[config.mk]
export PLATFORM = asap7
export DESIGN_NAME = led_sequencer
export DESIGN_NICKNAME = d
export VERILOG_FILES = /design/src/rtl/led_pkg.sv /design/src/rtl/led_pwm.sv /design/src/rtl/led_sequencer.sv
export SDC_FILE = /design/constraint.sdc
export NUM_CORES = 1
export LEC_CHECK = 0
export ABC_AREA = 0
export BUFFER_PORTS_ARGS = -buffer_cell BUFx2_ASAP7_75t_R
export CAP_MARGIN = 25
export CORE_AREA = 1.2 1.2 10.3 10.5
export CORNER = BC
export DETAILED_ROUTE_END_ITERATION = 12
export DIE_AREA = 0 0 11.5 11.7
export GPL_TIMING_DRIVEN = 0
export PLACE_DENSITY = 0.7
export SLEW_MARGIN = 20
export SYNTH_ARGS = -nofsm -noshare
export SYNTH_HDL_FRONTEND = slang
export SYNTH_SLANG_ARGS = --single-unit
[constraint.sdc]
# times in ps, capacitances in fF
create_clock -name clk_i -period 250 [get_ports clk_i]
set_input_delay 50 -clock clk_i [delete_from_list [all_inputs] [get_ports clk_i]]
set_output_delay 50 -clock clk_i [all_outputs]
set_load 2 [all_outputs]
[src/rtl/led_pkg.sv]
// Shared state and mode encodings for the LED sequencer.
package led_pkg;

    typedef enum logic [1:0] {
        IDLE   = 2'd0,
        CHASE  = 2'd1,
        FLICK  = 2'd2,
        BYPASS = 2'd3
    } led_state_t;

    typedef enum logic [1:0] {
        LED_MODE_NORMAL = 2'd0,
        LED_MODE_BLINK  = 2'd1,
        LED_MODE_CHASE  = 2'd2
    } led_mode_t;

endpackage

[src/rtl/led_pwm.sv]
// Free-running PWM counter with duty compare; all-ones duty means fully on.
module led_pwm #(
    parameter int unsigned PWM_W = 8
) (
    input  logic             clk_i,
    input  logic             rst_n_i,
    input  logic             clr_i,
    input  logic [PWM_W-1:0] duty_i,
    output logic             pwm_on_c
);

    logic [PWM_W-1:0] cnt_q;

    always_ff @(posedge clk_i or negedge rst_n_i) begin
        if (!rst_n_i) begin
            cnt_q <= '0;
        end else if (clr_i) begin
            cnt_q <= '0;
        end else begin
            cnt_q <= cnt_q + PWM_W'(1);
        end
    end

    assign pwm_on_c = (duty_i == '1) || (cnt_q < duty_i);

endmodule

[src/rtl/led_sequencer.sv]
// Power-up chase/flick sequencer that hands the LED pins to PWM-dimmed status LEDs.
module led_sequencer
    import led_pkg::*;
#(
    parameter int unsigned N_LEDS    = 4,
    parameter int unsigned STEP_W    = 22,
    parameter int unsigned FLICK_CNT = 2,
    parameter int unsigned PWM_W     = 8,
    parameter int unsigned USE_TICK  = 0
) (
    input  logic              clk_i,
    input  logic              rst_n_i,
    input  logic              sample_tick_i,
    input  logic [1:0]        mode_i,
    input  logic              restart_i,
    input  logic [N_LEDS-1:0] leds_i,
    input  logic [PWM_W-1:0]  brightness_i,
    output logic [N_LEDS-1:0] leds_o,
    output logic              busy_o
);

    localparam int unsigned IDX_W = $clog2(N_LEDS);
    localparam int unsigned PH_W  = $clog2(2 * FLICK_CNT);
    localparam logic [IDX_W-1:0] IDX_LAST = IDX_W'(N_LEDS - 1);
    localparam logic [PH_W-1:0]  PH_LAST  = PH_W'(2 * FLICK_CNT - 1);

    led_state_t        state_q, state_d;
    logic [STEP_W-1:0] step_q, step_d;
    logic [IDX_W-1:0]  idx_q, idx_d;
    logic [PH_W-1:0]   phase_q, phase_d;
    logic [N_LEDS-1:0] pattern;
    logic              step_en;
    logic              strobe;
    logic              pwm_on;

    assign step_en = (USE_TICK != 0) ? sample_tick_i : 1'b1;
    assign strobe  = step_en && (step_q == '1);

    led_pwm #(
        .PWM_W (PWM_W)
    ) u_pwm (
        .clk_i    (clk_i),
        .rst_n_i  (rst_n_i),
        .clr_i    (restart_i),
        .duty_i   (brightness_i),
        .pwm_on_c (pwm_on)
    );

    // Next-state: sequence decisions only happen on the strobe at the end of a step.
    always_comb begin
        state_d = state_q;
        step_d  = step_q;
        idx_d   = idx_q;
        phase_d = phase_q;
        if (restart_i) begin
            state_d = IDLE;
            step_d  = '0;
            idx_d   = '0;
            phase_d = '0;
        end else begin
            case (state_q)
                IDLE: begin
                    step_d  = '0;
                    idx_d   = '0;
                    phase_d = '0;
                    state_d = (mode_i == LED_MODE_BLINK) ? FLICK : CHASE;
                end
                CHASE: begin
                    if (step_en) step_d = step_q + STEP_W'(1);
                    if (strobe) begin
                        if (idx_q == IDX_LAST) begin
                            idx_d = '0;
                            if (mode_i != LED_MODE_CHASE) state_d = FLICK;
                        end else begin
                            idx_d = idx_q + IDX_W'(1);
                        end
                    end
                end
                FLICK: begin
                    if (step_en) step_d = step_q + STEP_W'(1);
                    if (strobe) begin
                        if (phase_q == PH_LAST) begin
                            phase_d = '0;
                            if (mode_i == LED_MODE_CHASE) begin
                                state_d = CHASE;
                            end else if (mode_i != LED_MODE_BLINK) begin
                                state_d = BYPASS;
                            end
                        end else begin
                            phase_d = phase_q + PH_W'(1);
                        end
                    end
                end
                BYPASS: begin
                    // Held at zero so a mode-driven re-entry starts with a full step.
                    step_d = '0;
                    if (mode_i == LED_MODE_BLINK) begin
                        state_d = FLICK;
                        phase_d = '0;
                    end else if (mode_i == LED_MODE_CHASE) begin
                        state_d = CHASE;
                        idx_d   = '0;
                    end
                end
                default: begin
                    state_d = IDLE;
                end
            endcase
        end
    end

    // LED pattern for the current state; registered below so pins never glitch.
    always_comb begin
        pattern = '0;
        case (state_q)
            CHASE:   pattern = N_LEDS'(1) << idx_q;
            FLICK:   pattern = phase_q[0] ? '1 : '0;
            BYPASS:  pattern = leds_i & {N_LEDS{pwm_on}};
            default: pattern = '0;
        endcase
    end

    always_ff @(posedge clk_i or negedge rst_n_i) begin
        if (!rst_n_i) begin
            state_q <= IDLE;
            step_q  <= '0;
            idx_q   <= '0;
            phase_q <= '0;
            leds_o  <= '0;
        end else begin
            state_q <= state_d;
            step_q  <= step_d;
            idx_q   <= idx_d;
            phase_q <= phase_d;
            leds_o  <= pattern;
        end
    end

    assign busy_o = (state_q != BYPASS);

endmodule

[asap7_excerpts/config.mk]
# Excerpt of asap7/config.mk
# A value set with ?= is a default, which the design's own settings replace.
export DONT_USE_CELLS          = *x1p*_ASAP7* *xp*_ASAP7*
export DONT_USE_CELLS          += SDF* ICG*
export IO_PLACER_H             ?= M4
export IO_PLACER_V             ?= M5
export PLACE_DENSITY ?= 0.60
export MIN_ROUTING_LAYER       ?= M2
export MIN_CLK_ROUTING_LAYER   ?= M4
export MAX_ROUTING_LAYER       ?= M7
[asap7_excerpts/tech.lef]
# Excerpt of asap7/lef/asap7_tech_1x_201209.lef
LAYER M2
  TYPE ROUTING ;
  DIRECTION HORIZONTAL ;
  WIDTH 0.018 ;
  PITCH 0.045 0.036 ;
END M2
LAYER M3
  TYPE ROUTING ;
  DIRECTION VERTICAL ;
  PITCH 0.036 ;
  WIDTH 0.018 ;
END M3
LAYER M4
  TYPE ROUTING ;
  DIRECTION HORIZONTAL ;
  PITCH 0.048 ;
  WIDTH 0.024 ;
END M4
LAYER M5
  TYPE ROUTING ;
  DIRECTION VERTICAL ;
  PITCH 0.048 ;
  WIDTH 0.024 ;
END M5
LAYER M6
  TYPE ROUTING ;
  DIRECTION HORIZONTAL ;
  PITCH 0.064 ;
  WIDTH 0.032 ;
END M6
LAYER M7
  TYPE ROUTING ;
  DIRECTION VERTICAL ;
  PITCH 0.064 ;
  WIDTH 0.032 ;
  TYPE ROUTING ;
  DIRECTION VERTICAL ;
END M7
# Excerpt of asap7/lef/asap7sc7p5t_28_R_1x_220121a.lef
SITE asap7sc7p5t
  CLASS CORE ;
  SIZE 0.054 BY 0.270 ;
END asap7sc7p5t
[asap7_excerpts/setRC.tcl]
# Excerpt of asap7/setRC.tcl
# kohm/um and fF/um, for estimates until the routed wires are extracted.
set_layer_rc -layer M2 -resistance 4.62311E-02 -capacitance 1.84542E-01
set_layer_rc -layer M3 -resistance 3.63251E-02 -capacitance 1.53955E-01
set_layer_rc -layer M4 -resistance 2.03083E-02 -capacitance 1.89434E-01
set_layer_rc -layer M5 -resistance 1.93005E-02 -capacitance 1.71593E-01
set_layer_rc -layer M6 -resistance 1.18619E-02 -capacitance 1.76146E-01
set_layer_rc -layer M7 -resistance 1.25311E-02 -capacitance 1.47030E-01
set_wire_rc -signal -resistance 3.23151E-02 -capacitance 1.73323E-01
set_wire_rc -clock -resistance 5.13971E-02 -capacitance 1.44549E-01
[asap7_excerpts/cells.lib]
/* Parts of the Liberty data used for synthesis and timing (excerpt, values as in the source).
   Cells: for some kinds of gate, the type with the most instances after synthesis of run 1. Some
   cells of the worst setup path after synthesis of run 1 are included. Delay tables are given for
   some arcs of that path. The other tables are samples, cut to their first index points. Units and
   nominal conditions, the same in each file, are given once. Other cells, attributes and tables are
   omitted. */
/* asap7/lib/NLDM/asap7sc7p5t_INVBUF_RVT_FF_nldm_220122.lib.gz */
library (asap7sc7p5t_INVBUF_RVT_FF_nldm_211120) {
  delay_model : table_lookup;
  capacitive_load_unit (1,ff);
  leakage_power_unit : "1pW";
  time_unit : "1ps";
  voltage_unit : "1V";
  nom_temperature : 0;
  nom_voltage : 0.77;
  operating_conditions (PVT_0P77V_0C) {
    process : 1;
    temperature : 0;
    voltage : 0.77;
  }
  cell (INVx1_ASAP7_75t_R) {
    area : 0.04374;
    leakage_power () {
      value : 32.6162;
    }
    pin (Y) {
      direction : output;
      function : "!A";
    }
    pin (A) {
      direction : input;
      capacitance : 0.683716;
      rise_capacitance : 0.683678;
      fall_capacitance : 0.683716;
    }
  }
}
/* asap7/lib/NLDM/asap7sc7p5t_SIMPLE_RVT_FF_nldm_211120.lib.gz */
library (asap7sc7p5t_SIMPLE_RVT_FF_nldm_250407) {
  lu_table_template (delay_template_7x7) {
    variable_1 : input_net_transition;
    variable_2 : total_output_net_capacitance;
  }
  cell (AND3x1_ASAP7_75t_R) {
    area : 0.08748;
    cell_leakage_power : 64.4823;
    leakage_power () {
      value : 64.4823;
    }
    pin (Y) {
      direction : output;
      function : "(A * B * C)";
    }
    pin (A) {
      direction : input;
      capacitance : 0.653322;
      rise_capacitance : 0.652422;
      fall_capacitance : 0.653322;
    }
    pin (B) {
      direction : input;
      capacitance : 0.612447;
      rise_capacitance : 0.612447;
      fall_capacitance : 0.601276;
    }
    pin (C) {
      direction : input;
      capacitance : 0.645417;
      rise_capacitance : 0.645417;
      fall_capacitance : 0.633478;
    }
  }
  cell (OR3x1_ASAP7_75t_R) {
    area : 0.08748;
    cell_leakage_power : 72.8067;
    leakage_power () {
      value : 72.8067;
    }
    pin (Y) {
      direction : output;
      function : "(A) + (B) + (C)";
    }
    pin (A) {
      direction : input;
      capacitance : 0.653695;
      rise_capacitance : 0.653695;
      fall_capacitance : 0.652467;
    }
    pin (B) {
      direction : input;
      capacitance : 0.613187;
      rise_capacitance : 0.60146;
      fall_capacitance : 0.613187;
    }
    pin (C) {
      direction : input;
      capacitance : 0.646268;
      rise_capacitance : 0.633163;
      fall_capacitance : 0.646268;
    }
  }
  cell (OR5x2_ASAP7_75t_R) {
    area : 0.13122;
    pin (Y) {
      direction : output;
      function : "(A) + (B) + (C) + (D) + (E)";
      timing () {
        related_pin : "E";
        timing_sense : positive_unate;
        timing_type : combinational;
        cell_fall (delay_template_7x7) {
          index_1 ("5, 10, 20, 40, 80, 160, 320");
          index_2 ("1.44, 2.88, 5.76, 11.52, 23.04, 46.08, 92.16");
          values ( \
            "38.7573, 42.3403, 48.0643, 57.3065, 72.8786, 100.977, 154.95", \
            "39.629, 43.2119, 48.9314, 58.1752, 73.7718, 101.849, 155.817", \
            "41.0687, 44.6497, 50.3752, 59.6173, 75.1861, 103.284, 157.262", \
            "43.5211, 47.094, 52.8211, 62.0677, 77.6479, 105.745, 159.718", \
            "46.9459, 50.6032, 56.4196, 65.7553, 81.4581, 109.614, 163.574", \
            "51.8719, 55.6202, 61.5951, 71.183, 87.1176, 115.505, 169.602", \
            "60.4413, 64.4383, 70.7547, 80.7587, 97.1399, 125.764, 180.017" \
          );
        }
      }
    }
    pin (A) {
      direction : input;
      capacitance : 0.567263;
      rise_capacitance : 0.567263;
      fall_capacitance : 0.565762;
    }
    pin (B) {
      direction : input;
      capacitance : 0.522543;
      rise_capacitance : 0.511176;
      fall_capacitance : 0.522543;
    }
    pin (C) {
      direction : input;
      capacitance : 0.520554;
      rise_capacitance : 0.508496;
      fall_capacitance : 0.520554;
    }
    pin (D) {
      direction : input;
      capacitance : 0.52043;
      rise_capacitance : 0.507623;
      fall_capacitance : 0.52043;
    }
    pin (E) {
      direction : input;
      capacitance : 0.562403;
      rise_capacitance : 0.54886;
      fall_capacitance : 0.562403;
    }
  }
  cell (XOR2x2_ASAP7_75t_R) {
    area : 0.16038;
    pin (Y) {
      direction : output;
      function : "(A * !B) + (!A * B)";
      timing () {
        related_pin : "B";
        timing_sense : non_unate;
        timing_type : combinational;
        cell_rise (delay_template_7x7) {
          index_1 ("5, 10, 20, 40, 80, 160, 320");
          index_2 ("1.44, 2.88, 5.76, 11.52, 23.04, 46.08, 92.16");
          values ( \
            "23.7563, 26.3745, 30.8549, 38.8895, 54.2573, 84.6917, 145.422", \
            "25.3921, 28.0178, 32.4869, 40.5247, 55.8974, 86.3347, 147.082", \
            "28.3523, 30.9757, 35.4471, 43.4804, 58.8523, 89.293, 150.045", \
            "32.7811, 35.3928, 39.8584, 47.8967, 63.2699, 93.7107, 154.458", \
            "39.2371, 41.8523, 46.3264, 54.3679, 69.7531, 100.177, 160.907", \
            "48.7828, 51.403, 55.8866, 63.9474, 79.327, 109.777, 170.522", \
            "63.5591, 66.2051, 70.6985, 78.7952, 94.2042, 124.651, 185.44" \
          );
        }
      }
    }
    pin (A) {
      direction : input;
      capacitance : 0.995826;
      rise_capacitance : 0.918719;
      fall_capacitance : 0.995826;
    }
    pin (B) {
      direction : input;
      capacitance : 1.08174;
      rise_capacitance : 1.08174;
      fall_capacitance : 1.0752;
    }
  }
}
/* asap7/lib/NLDM/asap7sc7p5t_SEQ_RVT_FF_nldm_220123.lib */
library (asap7sc7p5t_SEQ_RVT_FF_nldm_220123) {
  power_lut_template (passive_power_template_7x1) {
    variable_1 : input_transition_time;
  }
  cell (DFFASRHQNx1_ASAP7_75t_R) {
    area : 0.37908;
    leakage_power () {
      value : 190.671;
    }
    pin (QN) {
      direction : output;
      function : "IQN";
    }
    pin (CLK) {
      direction : input;
      capacitance : 0.503152;
      rise_capacitance : 0.503152;
      fall_capacitance : 0.502958;
      internal_power () {
        when : "(!D * !RESETN * !SETN * !QN)";
        rise_power (passive_power_template_7x1) {
          index_1 ("5, 10, 20");
          values ( \
            "0.3345, 0.32966, 0.324972" \
          );
        }
      }
    }
    pin (D) {
      direction : input;
      capacitance : 0.623429;
      rise_capacitance : 0.623429;
      fall_capacitance : 0.620511;
    }
    pin (RESETN) {
      direction : input;
      capacitance : 0.802909;
      rise_capacitance : 0.802909;
      fall_capacitance : 0.800303;
    }
    pin (SETN) {
      direction : input;
      capacitance : 1.16446;
      rise_capacitance : 1.16211;
      fall_capacitance : 1.16446;
    }
    ff (IQN,IQNN) {
      clear : "!SETN";
      clocked_on : "CLK";
      next_state : "!D";
      preset : "!RESETN";
    }
  }
}
* After elaboration in Yosys (flattened, before gate mapping) *
Index checks and enable logic that the tools add are counted.

storage, ports and cells
  output and inout port bits = 5
  bits in registers = 40
  logic and storage cells = 72
  input port bits = 18

operators by class
  reduce and logical (&&, ||, !) cells = 9
  bitwise operators = 1
  magnitude comparators = 1
  shift-type cells = 1
  add/sub/neg operators = 4
  muxes and demuxes = 28
  eq/ne operators = 22

operators by type and width
  operator                 count
  $pmux W22 S2             1
  $mux W2                  20
  $ne A3 B3 Y1 const B     8
  $add A22 B1 Y22 const B  1
  $eq A22 B22 Y1 const B   1
  $mux W22                 1
  $pmux W2 S3              2
  $pmux W4 S3              1
  $eq A2 B2 Y1 const B     5
  $add A8 B1 Y8 const B    1
  $eq A8 B8 Y1 const B     1
  $lt A8 B8 Y1             1
  $mux W8                  1
  $ne A4 B4 Y1 const B     2
  $pmux W2 S4              1
  $reduce_bool A4 Y1       2
  $reduce_and A7 Y1        1
  $add A2 B1 Y2 const B    2
  $and A4 B4 Y4            1
  $eq A2 B1 Y1 const B     2
  $mux W4                  1
  $ne A2 B2 Y1 const B     2
  $reduce_and A4 Y1        1
  $reduce_or A2 Y1         2
  5 further kinds          5

* Logic depth before layout (Yosys ltp) *
Gate-level depths: netlist of run 1.

  depth after elaboration = 7
  mapped depth = 6
  depth with buffers taken out = 5

* By module *
A second synthesis of run 1 with hierarchy kept.

second synthesis, totals
  cell total of the unflattened synthesis = 217
  area total of the unflattened synthesis = 32.820 um^2

modules (own cells, without submodules)
  module         area each (um^2)  instances  cells an instance  seq. area each (um^2)
  led_sequencer  25.428            1          168                12.131
  led_pwm        7.392             1          49                 3.033

* Worst setup path after synthesis of run 1 *
No wires, ideal clock.

  kind = reg-to-reg
  start point = register step_q[0]
  end point = register step_q[18]
  data arrival time = 206.3 ps
  path slack = 29.1 ps
  stages on the path, launching flop included = 6
  data required time = 235.4 ps
  period minus slack after synthesis = 220.9 ps
  path buffers = 0
  library setup time = 14.6 ps
  cell sequence = DFFASRHQNx1 OR5x2 OR3x2 OR4x1 XOR2x2 AND2x4

between the ends
  cells in the longest elaborated chain, start to end = 3

ends and longest elaborated chain
  what                    RTL line                                  source
  from (decl)             led_sequencer.sv:28                       logic [STEP_W-1:0] step_q, step_d;
  from (signal assigned)  led_sequencer.sv:132                      step_q <= step_d;
  $add A22 B1 Y22         led_sequencer.sv:69, led_sequencer.sv:80
  $pmux W22 S2            led_sequencer.sv:61                       case (state_q)
  $mux W22                led_sequencer.sv:55                       if (restart_i) begin
  named net step_d[18]    led_sequencer.sv:28

The timed path passes the listed nets, and every way through them passes these cells.
A chain may end at the register's enable or synchronous reset.

* Worst setup path after layout of run 1 *
Same ends and word-level chain as after synthesis.

* The excerpt's cells in the synthesized netlist of run 1 *
instances and area
  cell              count  total area (um^2)
  DFFASRHQNx1       40     15.163
  AND3x1            23     2.012
  OR3x1             15     1.312
  INVx1             15     0.656
  XOR2x2            9      1.443
  OR5x2             1      0.131
  other types (28)  118    12.553
  all cells         221    33.272

* Slew, load and delay along the worst setup path after synthesis of run 1 *
No wires, ideal clock.

start of the path
  kind = reg-to-reg
  clock arrival at the launching flip-flop = 0.0 ps

arcs
  cell         pins       edges         slew at the input (ps)  fanout  load (fF)  cell delay (ps)
  DFFASRHQNx1  CLK -> QN  rise -> fall  0.0                     5       3.92       48.7
  OR5x2        E -> Y     fall -> fall  31.8                    6       4.63       49.6
  OR3x2        A -> Y     fall -> fall  22.7                    7       4.76       33.5
  OR4x1        B -> Y     fall -> fall  18.6                    3       2.76       33.7
  XOR2x2       B -> Y     fall -> rise  20.6                    1       1.09       27.8
  AND2x4       B -> Y     rise -> rise  8.2                     1       0.62       13.0

end of the path
  data arrival time = 206.3 ps
  data required time = 235.4 ps
  path slack = 29.1 ps

==> summary.txt, run 1 <==
Status
  – Status: completed

Routing
  – Routed Antenna Nets: 0
  – DRC Markers: 0
  – Via count: 2240
  – Initial DRC count: 23
  – Wirelength, routed: 539 um
  – WL per Instance: 1.52 um
  – Pre-antenna DRT Iters: 3
  – Vias per inst: 6.31

Worst hold path
  – Hold path startpoint: leds_i[3]
  – Hold Crit Class: primary input to register

Synth
  – Most used DFF post-synth: DFFASRHQNx1
  – Synth warn: 1
  – Cell Area, Synth: 33.3 sq um
  – Seq cells post-synth: 40
  – Async SR Flop Fraction: 100%
  – Seq/Total Area, Yosys: 45.6%
  – Cells after Synth: 221
  – Synth cell types: 34
  – Syn avg cell area: 0.151 sq um

Global routing
  – Largest net degree at the start of global routing: 41
  – Global route overflow: 0
  – Global routing usage on M4: 1.35%
  – Gr busiest metal: M2
  – Vias in the first global route: 2088
  – First-pass GRT wire length: 915 um
  – Grt M3 use: 9.14%
  – Total GRT Usage: 5.10%
  – M2 GRT Util: 12.5%

STA
  – Skew final: 4.56 ps
  – RSZ-0062 raised after global routing: false
  – Worst Hold Slack: 20.3 ps
  – Setup violations, final: 0
  – Crit share post-route: 94.9%
  – FMAX: 4220 MHz
  – Slew margin rel.: 59.5%
  – Max-slew violation count: 0
  – Worst-Margin Slew: 130 ps
  – Setup Total Neg Slack: 0 ps
  – Crit path time final: 237 ps
  – Hold Violations, Final: 0

Worst setup path
  – RR Startpoint: step_q[0]$_DFF_PN0_
  – CP startpoint: step_q[0]$_DFF_PN0_
  – Kind of cell adding the most delay to the critical path: simple AND/OR/NAND/NOR gates
  – Crit-path cells: OR5x2 > OR3x2 > OR4x1 > XOR2x2 > AND2x4
  – Crit-path slowest cell: DFFASRHQNx1
  – Required time at the worst-slack endpoint: 276 ps
  – CP max stage delay: 57 ps
  – Worst setup SP type: register
  – CP max FO: 7
  – WP buf/inv: 0
  – Worst path arrival time: 264 ps
  – CP endpoint kind: register
  – CP Class: register to register

Finish
  – Final net count: 306
  – Layout area overhead: 17.9%
  – Share of cells above drive strength 1: 31.8%
  – ANT cells: 0

Clock network
  – Clk Latency, worst-skew pair: 40 ps
  – Clock sink total: 40
  – Bufs on Longest Clock Path: 2
  – Hold_buf cts: 0
  – Root buf cell: BUFx2
  – Post-CTS Setup Bufs: 0
  – CTS tree: built
  – CTS Buf Count: 5
  – H-tree levels: 2
  – CTS clock-pin slew for the worst setup and hold paths: 29 ps
  – CTS resizes: 0

Floorplanning
  – Die Span Y: 11.7 um
  – Chip width: 11.5 um
  – Top Ports: 23
  – Row Count: 33
  – Starting Density: 41.4%
  – Core ar.: 80.4 sq um
  – DIE AREA: 135 sq um

Power
  – LEAKAGE: 18.2 nW
  – Pwr dens: 13200 mW/mm^2
  – VDD IR max: 3.32 mV

Flow run
  – Number of max-cap violations: 0

Placed design
  – Final HPWL DP: 390 um
  – GPL Wtd Cong: 0.567
  – Port bufs: 21
[cell usage in the layout, fill, tap and decap left out, drive strengths merged]
cell type	instances
OR3	16
OA22	2
AO22	5
NOR2	6
INV	16
AO31	4
OR4	6
OR5	2
AOI21	1
MAJ	1
OR2	11
XNOR2	1
AO211	1
DFFASRHQN	40
AND2	19
AO221	2
AO32	2
NAND2	12
TIEHI	40
NAND3	1
XOR2	9
OA21	3
OAI21	9
BUF	35
OA31	1
AND3	23
AO21	12
AND4	5
NOR3	2
OA211	2
[path summary, 6_finish.rpt]
check | end | slack, ps | cells after the start
worst max-delay path | step_q[18]$_DFF_PN0_ | 13 | 5
worst min-delay path | leds_o[3]$_DFF_PN0_ | 20 | 2
worst max register to register | step_q[18]$_DFF_PN0_ | 13 | 5
worst min register to register | step_q[4]$_DFF_PN0_ | 48 | 2
max in group asynchronous | u_pwm.cnt_q[2]$_DFF_PN0_ | 191 | 1
min in group asynchronous | step_q[15]$_DFF_PN0_ | 31 | 1
[Yosys cell counts, types with 2 or more instances]
| library cell | count | area (sq um) |
|---|---|---|
| AND2x2 | 18 | 1.57 |
| AND3x1 | 23 | 2.01 |
| AND4x1 | 5 | 0.510 |
| AO21x1 | 12 | 1.05 |
| AO221x1 | 2 | 0.292 |
| AO22x1 | 5 | 0.656 |
| AO31x2 | 4 | 0.933 |
| AO32x1 | 2 | 0.233 |
| BUFx2 | 6 | 0.437 |
| DFFASRHQNx1 | 40 | 15.2 |
| INVx1 | 15 | 0.656 |
| NAND2x1 | 12 | 1.05 |
| NOR2x1 | 6 | 0.525 |
| NOR3x1 | 2 | 0.321 |
| OA211x2 | 2 | 0.233 |
| OA21x2 | 3 | 0.306 |
| OA22x2 | 2 | 0.292 |
| OAI21x1 | 9 | 1.05 |
| OR2x2 | 11 | 0.962 |
| OR3x1 | 15 | 1.31 |
| OR4x1 | 6 | 0.612 |
| XOR2x2 | 9 | 1.44 |
[kinds of logic (layout without fill, tap and decap cells)]
kind of cell,Yosys count,after routing,share of synthesized area [%]
adders and majority gates,1,1,0.394
other,1,40,0.131
buffers and inverters,22,51,3.55
xor gates and xnor gates,10,10,4.82
and+or+nand+nor,103,103,28.7
AOI/OAI and AO/OA,44,44,16.9
DFF,40,40,45.6
[sequential cells by signal, indices dropped and copies added, names as in the netlist]
signal       flops
step_q          22
phase_q          2
leds_o           4
state_q          2
idx_q            2
u_pwm.cnt_q      8
[final cells by class]
class	count	area, sq um
Clock buffer	7	0.714
Timing Repair Buffer	21	1.53
Tie cell	40	1.75
Tap cell	66	1.92
Inverter	15	0.656
Clock inverter	1	0.0729
Fill cell	437	41.1
Sequential cell	40	15.2
Buffer	7	0.525
Multi-Input combinational cell	158	16.9
[routing by layer]
| metal | up-vias | wire (um) | share of wire [%] |
|---|---|---|---|
| M1 | 871 | - | - |
| M2 | 1266 | 233 | 43 |
| M3 | 82 | 247 | 46 |
| M4 | 21 | 30 | 5.6 |
| M5 | 0 | 27 | 5.0 |
| M6 | 0 | 0 | 0 |
| M7 | - | 0 | 0 |
[stage by stage]
step / cells / total power, mW / worst slack, ps / instance area (sq um) / utilization [%]
2_1_floorplan: 260 / 0.342 / 29.1 / 35.0 / -
3_3_place_gp: 347 / 0.376 / 19.7 / 38.4 / 47.8
3_5_place_dp: 347 / 0.377 / 20.8 / 38.4 / 47.8
4_1_cts: 355 / 0.521 / 14.7 / 39.2 / 48.8
5_1_grt: 355 / 0.539 / 8.45 / 39.2 / 48.8
6_report: 355 / 0.518 / 12.8 / 39.2 / 48.8
[report_power, final]
group	leakage (nW)	switching [mW]	internal, mW	total, mW
Combinational	13.6	0.109	0.0863	0.195
Clock	0.571	0.0801	0.0653	0.145
Sequential	4.05	0.0119	0.165	0.177
Total	18.2	0.201	0.317	0.518
Note: power is estimated with default switching activity, not from simulation.
==> inputs of run 2 (changes only) <==
Settings changed: CORE_AREA 1.2 1.2 10.3 10.5 to 1.2 1.2 10.2 10.4, DIE_AREA 0 0 11.5 11.7 to 0 0 11.4 11.6, PLACE_DENSITY 0.7 to not set, PLACE_DENSITY_LB_ADDON set to 0.2, SYNTH_HIERARCHICAL set to 1, SYNTH_MINIMUM_KEEP_SIZE set to 0.
==> run 2 against run 1 <==
Net effect: wire length up 3.7%; clock skew down 0.92 ps; worst hold slack better by 2.4 ps; first-iteration DRC count rose to 4.0 times the previous value; maximum frequency down 3.0%; clock power down 8%; synthesized cell count down 1.8%; final area down 1.1%; setup slack worse by 7.4 ps; via count down 0.31%; combinational power down 4%.
==> summary.txt, run 2 <==
Floorplanning
  – Row Count: 33 (unchanged)
  – Die Span Y: 11.6 um (was 11.7 um)
  – Starting Density: 41.3% (was 41.4%)
  – DIE AREA: 132 sq um (was 135 sq um)
  – Top Ports: 23 (unchanged)
  – Core ar.: 79.4 sq um (was 80.4 sq um)
  – Chip width: 11.4 um (was 11.5 um)

Power
  – Internal power: 0.304 mW (was 0.317 mW)
  – Combinational group share of total power: 38.0% (was 37.8%)
  – Pwr dens: 12800 mW/mm^2 (was 13200 mW/mm^2)
  – Clk network pwr share: 26.8% (was 28.1%)
  – Pwr Total: 0.495 mW (was 0.518 mW)
  – VDD IR max: 3.06 mV (was 3.32 mV)
  – LEAKAGE: 18.8 nW (was 18.2 nW)
  – Sequential share of power: 35.2% (was 34.2%)
  – Switch share: 38.6% (was 38.8%)
  – Net Switching: 0.192 mW (was 0.201 mW)

Flow run
  – Number of max-cap violations: 0 (unchanged)

Synth
  – Most frequent cells after synthesis: DFFASRHQNx1 (40), AND3x1 (22), NAND2x1 (17) (was DFFASRHQNx1 (40), AND3x1 (23), AND2x2 (18))
  – Syn avg cell area: 0.151 sq um (about the same)
  – Synth area leaders: DFFASRHQNx1 (46%), AND3x1 (5.9%), NAND2x1 (4.5%) (was DFFASRHQNx1 (46%), AND3x1 (6.0%), AND2x2 (4.7%))
  – Leading area contributor after synthesis: DFFASRHQNx1 (unchanged)
  – Synth top area share: 46.2% (was 45.6%)
  – Count leader, synth: DFFASRHQNx1 (unchanged)
  – Most used DFF post-synth: DFFASRHQNx1 (unchanged)
  – Synth cell types: 36 (was 34)
  – Synth warn: 33 (was 1)
  – Seq/Total Area, Yosys: 46.2% (was 45.6%)
  – Cell Area, Synth: 32.8 sq um (was 33.3 sq um)
  – Cells after Synth: 217 (was 221)
  – Seq cells post-synth: 40 (unchanged)
  – Async SR Flop Fraction: 100% (unchanged)

Global routing
  – Vias in the first global route: 2073 (was 2088)
  – Largest net degree at the start of global routing: 41 (unchanged)
  – Total GRT Usage: 5.23% (was 5.10%)
  – First-pass GRT wire length: 934 um (was 915 um)
  – Global route overflow: 0 (unchanged)

Routing
  – Via count: 2233 (was 2240)
  – M2 wire length: 232 um (was 233 um)
  – DRC Markers: 0 (unchanged)
  – Initial DRC count: 91 (was 23)
  – Wirelength, routed: 559 um (was 539 um)
  – Routed Antenna Nets: 0 (unchanged)
  – WL per Instance: 1.59 um (was 1.52 um)
  – Vias per inst: 6.34 (was 6.31)
  – Routed M3 length: 267 um (was 247 um)
  – Pre-antenna DRT Iters: 3 (unchanged)
  – M4 WL post-DR: 42 um (was 30 um)
  – Top routing layer used: M5 (unchanged)

STA
  – Slew margin rel.: 58.0% (was 59.5%)
  – Skew final: 3.64 ps (was 4.56 ps)
  – Setup violations, final: 0 (unchanged)
  – Setup Total Neg Slack: 0 ps (unchanged)
  – RSZ-0062 raised after global routing: false (unchanged)
  – Worst-Margin Slew: 134 ps (was 130 ps)
  – Hold Violations, Final: 0 (unchanged)
  – Max-slew violation count: 0 (unchanged)
  – Crit share post-route: 97.8% (was 94.9%)
  – FMAX: 4090 MHz (was 4220 MHz)
  – Crit path time final: 245 ps (was 237 ps)

Finish
  – Number of flip-flops in the largest register: 22 (unchanged)
  – ANT cells: 0 (unchanged)
  – Largest registers: step_q x22, u_pwm/cnt_q x8, leds_o x4 (was step_q x22, u_pwm.cnt_q x8, leds_o x4)
  – Final net count: 303 (was 306)
  – Most flop-heavy register: step_q (unchanged)
  – Cell area after layout: 38.8 sq um (was 39.2 sq um)
  – Layout area overhead: 18.2% (was 17.9%)
  – Share of cells above drive strength 1: 33.6% (was 31.8%)
  – Final core occ: 48.9% (was 48.8%)
  – Most frequent cells in the layout: DFFASRHQNx1 (40), TIEHIx1 (40), BUFx2 (32), AND3x1 (22), NAND2x1 (17) (was DFFASRHQNx1 (40), TIEHIx1 (40), BUFx2 (32), AND3x1 (23), AND2x2 (18))

Clock network
  – H-tree levels: 2 (unchanged)
  – Clock sink total: 40 (unchanged)
  – Root buf cell: BUFx2 (unchanged)
  – CTS tree: built (unchanged)
  – Hold_buf cts: 0 (unchanged)
  – Clk Latency, worst-skew pair: 39 ps (was 40 ps)
  – Bufs on Longest Clock Path: 2 (unchanged)
  – CTS clock-pin slew for the worst setup and hold paths: 27 ps (was 29 ps)
  – CTS Buf Count: 5 (unchanged)

Worst setup path
  – CP startpoint: step_q[1]$_DFF_PN0_ (was step_q[0]$_DFF_PN0_)
  – CP max FO: 10 (was 7)
  – WP buf/inv: 2 (was 0)
  – CP Class: register to register (unchanged)
  – Worst setup SP type: register (unchanged)
  – RR Startpoint: step_q[1]$_DFF_PN0_ (was step_q[0]$_DFF_PN0_)
  – Required time at the worst-slack endpoint: 277 ps (was 276 ps)
  – CP max stage delay: 55 ps (was 57 ps)
  – Crit-path slowest cell: DFFASRHQNx1 (unchanged)
  – Crit-path cells: OR5x1 > BUFx6f > OR3x1 > BUFx6f > OR5x1 > XOR2x2 > AND2x4 (was OR5x2 > OR3x2 > OR4x1 > XOR2x2 > AND2x4)
  – CP endpoint kind: register (unchanged)
  – Worst path arrival time: 272 ps (was 264 ps)
  – Kind of cell adding the most delay to the critical path: simple AND/OR/NAND/NOR gates (unchanged)

Worst hold path
  – Hold Crit Class: primary input to register (unchanged)
  – Hold path startpoint: leds_i[2] (was leds_i[3])

Placed design
  – Post-DP Area: 37.9 sq um (was 38.4 sq um)
  – GPL Wtd Cong: 0.511 (was 0.567)
  – Final HPWL DP: 403 um (was 390 um)
  – Port bufs: 21 (unchanged)

Status
  – Status: completed (unchanged)
[run 2: stage by stage]
stage | hold slack, ps | worst slack [ps] | std cells
detailed placement | 47.2 | 7.84 | 342
finish | 22.7 | 5.40 | 352
floorplan | 33.1 | 17.4 | 255
global placement | 46.2 | 8.00 | 342
CTS | 21.5 | 3.47 | 350
global route | 20.1 | 0.685 | 352
[run 2: cells by family (layout without fill, tap and decap cells)]
kind of cell             after synthesis  after routing  share of synthesized area (%)
flip-flops                            40             40                           46.2
XOR/XNOR                              11             11                           5.38
adder cells (fa/ha/maj)                4              4                           1.60
buffers and inverters                 23             54                           4.18
AND/OR/NAND/NOR                      100            100                           28.9
AO/OA/AOI/OAI                         37             37                           13.5
other                                  2             40                          0.267
[run 2: power by group through the flow]
| stage | sequential (mW) | combinational, mW | clock, mW |
|---|---|---|---|
| after CTS | 0.176 | 0.181 | 0.135 |
| after global routing | 0.175 | 0.198 | 0.141 |
| final | 0.174 | 0.188 | 0.133 |
| after global placement | 0.180 | 0.180 | 0 |
| after detailed placement | 0.181 | 0.181 | 0 |
| after floorplan | 0.179 | 0.146 | 0 |
[run 2: worst paths after layout]
| check | end | slack, ps | cells after the start |
|---|---|---|---|
| max | step_q[20]$_DFF_PN0_ | 5 | 7 |
| min | leds_o[2]$_DFF_PN0_ | 23 | 2 |
| max reg2reg | step_q[20]$_DFF_PN0_ | 5 | 7 |
| min reg2reg | u_pwm/cnt_q[6]$_DFF_PN0_ | 48 | 1 |
| max in group asynchronous | leds_o[2]$_DFF_PN0_ | 191 | 1 |
| min in group asynchronous | step_q[15]$_DFF_PN0_ | 34 | 1 |
[run 2: timing repair]
item                       in CTS  in global routing
gates resized for setup         0                  0
setup buffers                   0                  2
setup endpoints to repair       0                  1
[run 2: worst reg2reg max path: cells and delay by family (launching register included)]
family	cells	stage delay, ps
AND/OR/NAND/NOR	4	116
flip-flops	1	55
buffers and inverters	2	33
XOR/XNOR	1	29
[run 2: final cells by class]
cell class,count,area (sq um)
Buffer,7,0.671
Clock buffer,8,0.685
Fill cell,436,40.6
Inverter,16,0.700
Multi-Input combinational cell,152,16.2
Sequential cell,40,15.2
Tap cell,66,1.92
Tie cell,40,1.75
Timing Repair Buffer,23,1.71
[run 2: layer usage]
metal | vias to the layer above | GRT usage [%]
M1 | 868 | -
M7 | - | 0
M2 | 1259 | 12.2
M5 | 0 | 1.58
M3 | 87 | 10.0
M6 | 0 | 0
M4 | 19 | 1.82
==> inputs of run 3 (changes only) <==
Settings changed: CTS_CLUSTER_SIZE set to 20, MAX_ROUTING_LAYER set to M5.
==> run 3 against run 2 <==
Net effect: clock-buffer cell count unchanged; register-to-register slack about the same; global-route usage up 1.6 points; worst hold slack worse by 0.077 ps; setup slack worse by 0.066 ps; wire length up 0.54%; critical path depth unchanged; largest power group unchanged; highest routed layer unchanged.
==> summary.txt, run 3 (synthesized netlist as in run 2, its figures left out) <==
Floorplanning
  – Row Count: 33 (unchanged)
  – Core ar.: 79.4 sq um (unchanged)
  – Chip width: 11.4 um (unchanged)
  – Starting Density: 41.3% (unchanged)
  – Die Span Y: 11.6 um (unchanged)
  – Top Ports: 23 (unchanged)
  – DIE AREA: 132 sq um (unchanged)

STA
  – Max-slew violation count: 0 (unchanged)
  – Crit path time final: 245 ps (about the same)
  – Hold Violations, Final: 0 (unchanged)
  – Crit share post-route: 97.9% (was 97.8%)
  – Slew margin rel.: 58.5% (was 58.0%)
  – Setup Total Neg Slack: 0 ps (unchanged)
  – Worst Hold Slack: 22.6 ps (was 22.7 ps)
  – FMAX: 4090 MHz (about the same)
  – Final WS setup: 5.34 ps (was 5.40 ps)
  – RSZ-0062 raised after global routing: false (unchanged)
  – Setup violations, final: 0 (unchanged)
  – Worst-Margin Slew: 133 ps (was 134 ps)
  – Skew final: 3.62 ps (was 3.64 ps)

Global routing
  – Vias in the first global route: 2076 (was 2073)
  – Largest net degree at the start of global routing: 41 (unchanged)
  – Global route overflow: 0 (unchanged)
  – First-pass GRT wire length: 935 um (was 934 um)
  – Total GRT Usage: 6.82% (was 5.23%)

Power
  – VDD IR max: 3.07 mV (was 3.06 mV)
  – Pwr Total: 0.496 mW (was 0.495 mW)
  – Pwr dens: 12800 mW/mm^2 (about the same)
  – LEAKAGE: 18.8 nW (unchanged)

Placed design
  – Dpl ws: 7.78 ps (was 7.84 ps)
  – Placed Cells: 342 (unchanged)
  – Port bufs: 21 (unchanged)
  – Final HPWL DP: 403 um (unchanged)
  – GPL Wtd Cong: 0.553 (was 0.511)

Worst setup path
  – CP endpoint kind: register (unchanged)
  – Worst setup SP type: register (unchanged)
  – CP Class: register to register (unchanged)
  – Worst path arrival time: 272 ps (about the same)
  – RR Startpoint: step_q[1]$_DFF_PN0_ (unchanged)
  – Required time at the worst-slack endpoint: 277 ps (about the same)
  – CP startpoint: step_q[1]$_DFF_PN0_ (unchanged)
  – Crit-path slowest cell: DFFASRHQNx1 (unchanged)
  – CP max FO: 10 (unchanged)
  – Crit-path cells: OR5x1 > BUFx6f > OR3x1 > BUFx6f > OR5x1 > XOR2x2 > AND2x4 (unchanged)
  – CP max stage delay: 55 ps (about the same)

Routing
  – Pre-antenna DRT Iters: 3 (unchanged)
  – Wirelength, routed: 562 um (was 559 um)
  – WL per Instance: 1.60 um (was 1.59 um)
  – Routed Antenna Nets: 0 (unchanged)
  – Vias per inst: 6.47 (was 6.34)
  – Initial DRC count: 96 (was 91)
  – Via count: 2278 (was 2233)
  – DRC Markers: 0 (unchanged)

Finish
  – Post-route insts no fill: 352 (unchanged)
  – Number of flip-flops in the largest register: 22 (unchanged)
  – Share of cells above drive strength 1: 33.6% (unchanged)
  – Most frequent cells in the layout: DFFASRHQNx1 (40), TIEHIx1 (40), BUFx2 (32), AND3x1 (22), NAND2x1 (17) (unchanged)
  – Layout filler cell count: 436 (unchanged)
  – Final net count: 303 (unchanged)
  – Layout area overhead: 18.2% (unchanged)
  – ANT cells: 0 (unchanged)
  – Most flop-heavy register: step_q (unchanged)
  – Largest registers: step_q x22, u_pwm/cnt_q x8, leds_o x4 (unchanged)

Clock network
  – Bufs on Longest Clock Path: 2 (unchanged)
  – CTS Buf Count: 5 (unchanged)
  – Clk Latency, worst-skew pair: 39 ps (about the same)
  – H-tree levels: 2 (unchanged)
  – CTS tree: built (unchanged)
  – CTS resizes: 0 (unchanged)
  – CTS clock-pin slew for the worst setup and hold paths: 26 ps (was 27 ps)
  – Clock sink total: 40 (unchanged)
  – Root buf cell: BUFx2 (unchanged)

Worst hold path
  – Hold path startpoint: leds_i[2] (unchanged)
  – Hold Crit Class: primary input to register (unchanged)

Status
  – Status: completed (unchanged)

Flow run
  – Number of max-cap violations: 0 (unchanged)
==> run 3: cell counts in the layout (fill, tap and decap cells not counted) <==
No cell type changed its count.
==> run 3: final timing paths <==
path                            cells past startpoint                        to  slack, ps
worst max-delay path                                7      step_q[20]$_DFF_PN0_          5
worst min-delay path                                2       leds_o[2]$_DFF_PN0_         23
worst max register to register                      7      step_q[20]$_DFF_PN0_          5
worst min register to register                      1  u_pwm/cnt_q[6]$_DFF_PN0_         47
max in group asynchronous                           1    state_q[0]$_DFFE_PN0P_        192
min in group asynchronous                           1      step_q[15]$_DFF_PN0_         34
==> run 3: timing repair <==
item                                    CTS  global route
endpoints found under the setup margin    0             1
hold buffers                              0             0
setup buffers                             0             2
==> run 3: area by class of cell <==
| cell class | instances | area (sq um) | share of cell area (%) |
|---|---|---|---|
| Buffer | 7 | 0.671 | 1.73 |
| Inverter | 16 | 0.700 | 1.80 |
| Timing Repair Buffer | 23 | 1.71 | 4.40 |
| Tie cell | 40 | 1.75 | 4.51 |
| Sequential cell | 40 | 15.2 | 39.1 |
| Clock buffer | 8 | 0.685 | 1.77 |
| Multi-Input combinational cell | 152 | 16.2 | 41.8 |
| Tap cell | 66 | 1.92 | 4.96 |
==> run 3: critical path: cells and delay by family (launching register included) <==
family | cells | cell delay (ps)
flip-flops | 1 | 55
AND/OR/NAND/NOR | 4 | 114
XOR/XNOR | 1 | 29
buffers and inverters | 2 | 33
==> run 3: routing by layer <==
layer / global-route usage (%) / routed length [um] / vias up
M7: - / 0 / -
M6: - / 0 / 0
M5: 1.51 / 16 / 0
M4: 1.44 / 32 / 19
M3: 10.1 / 268 / 90
M2: 12.5 / 244 / 1301
M1: - / - / 868
==> run 3: through the flow <==
step | cell area, sq um | utilization, %
after global placement | 37.9 | 47.8
after floorplan | 34.5 | -
after global routing | 38.8 | 48.9
after detailed placement | 37.9 | 47.8
final | 38.8 | 48.9
after CTS | 38.6 | 48.7
==> run 3: power by group <==
group          switching [mW]  total [mW]  internal, mW  leakage (nW)
clock network          0.0779       0.133        0.0551         0.457
logic                   0.104       0.189        0.0852          14.3
registers              0.0106       0.174         0.164          4.04
total                   0.192       0.496         0.304          18.8
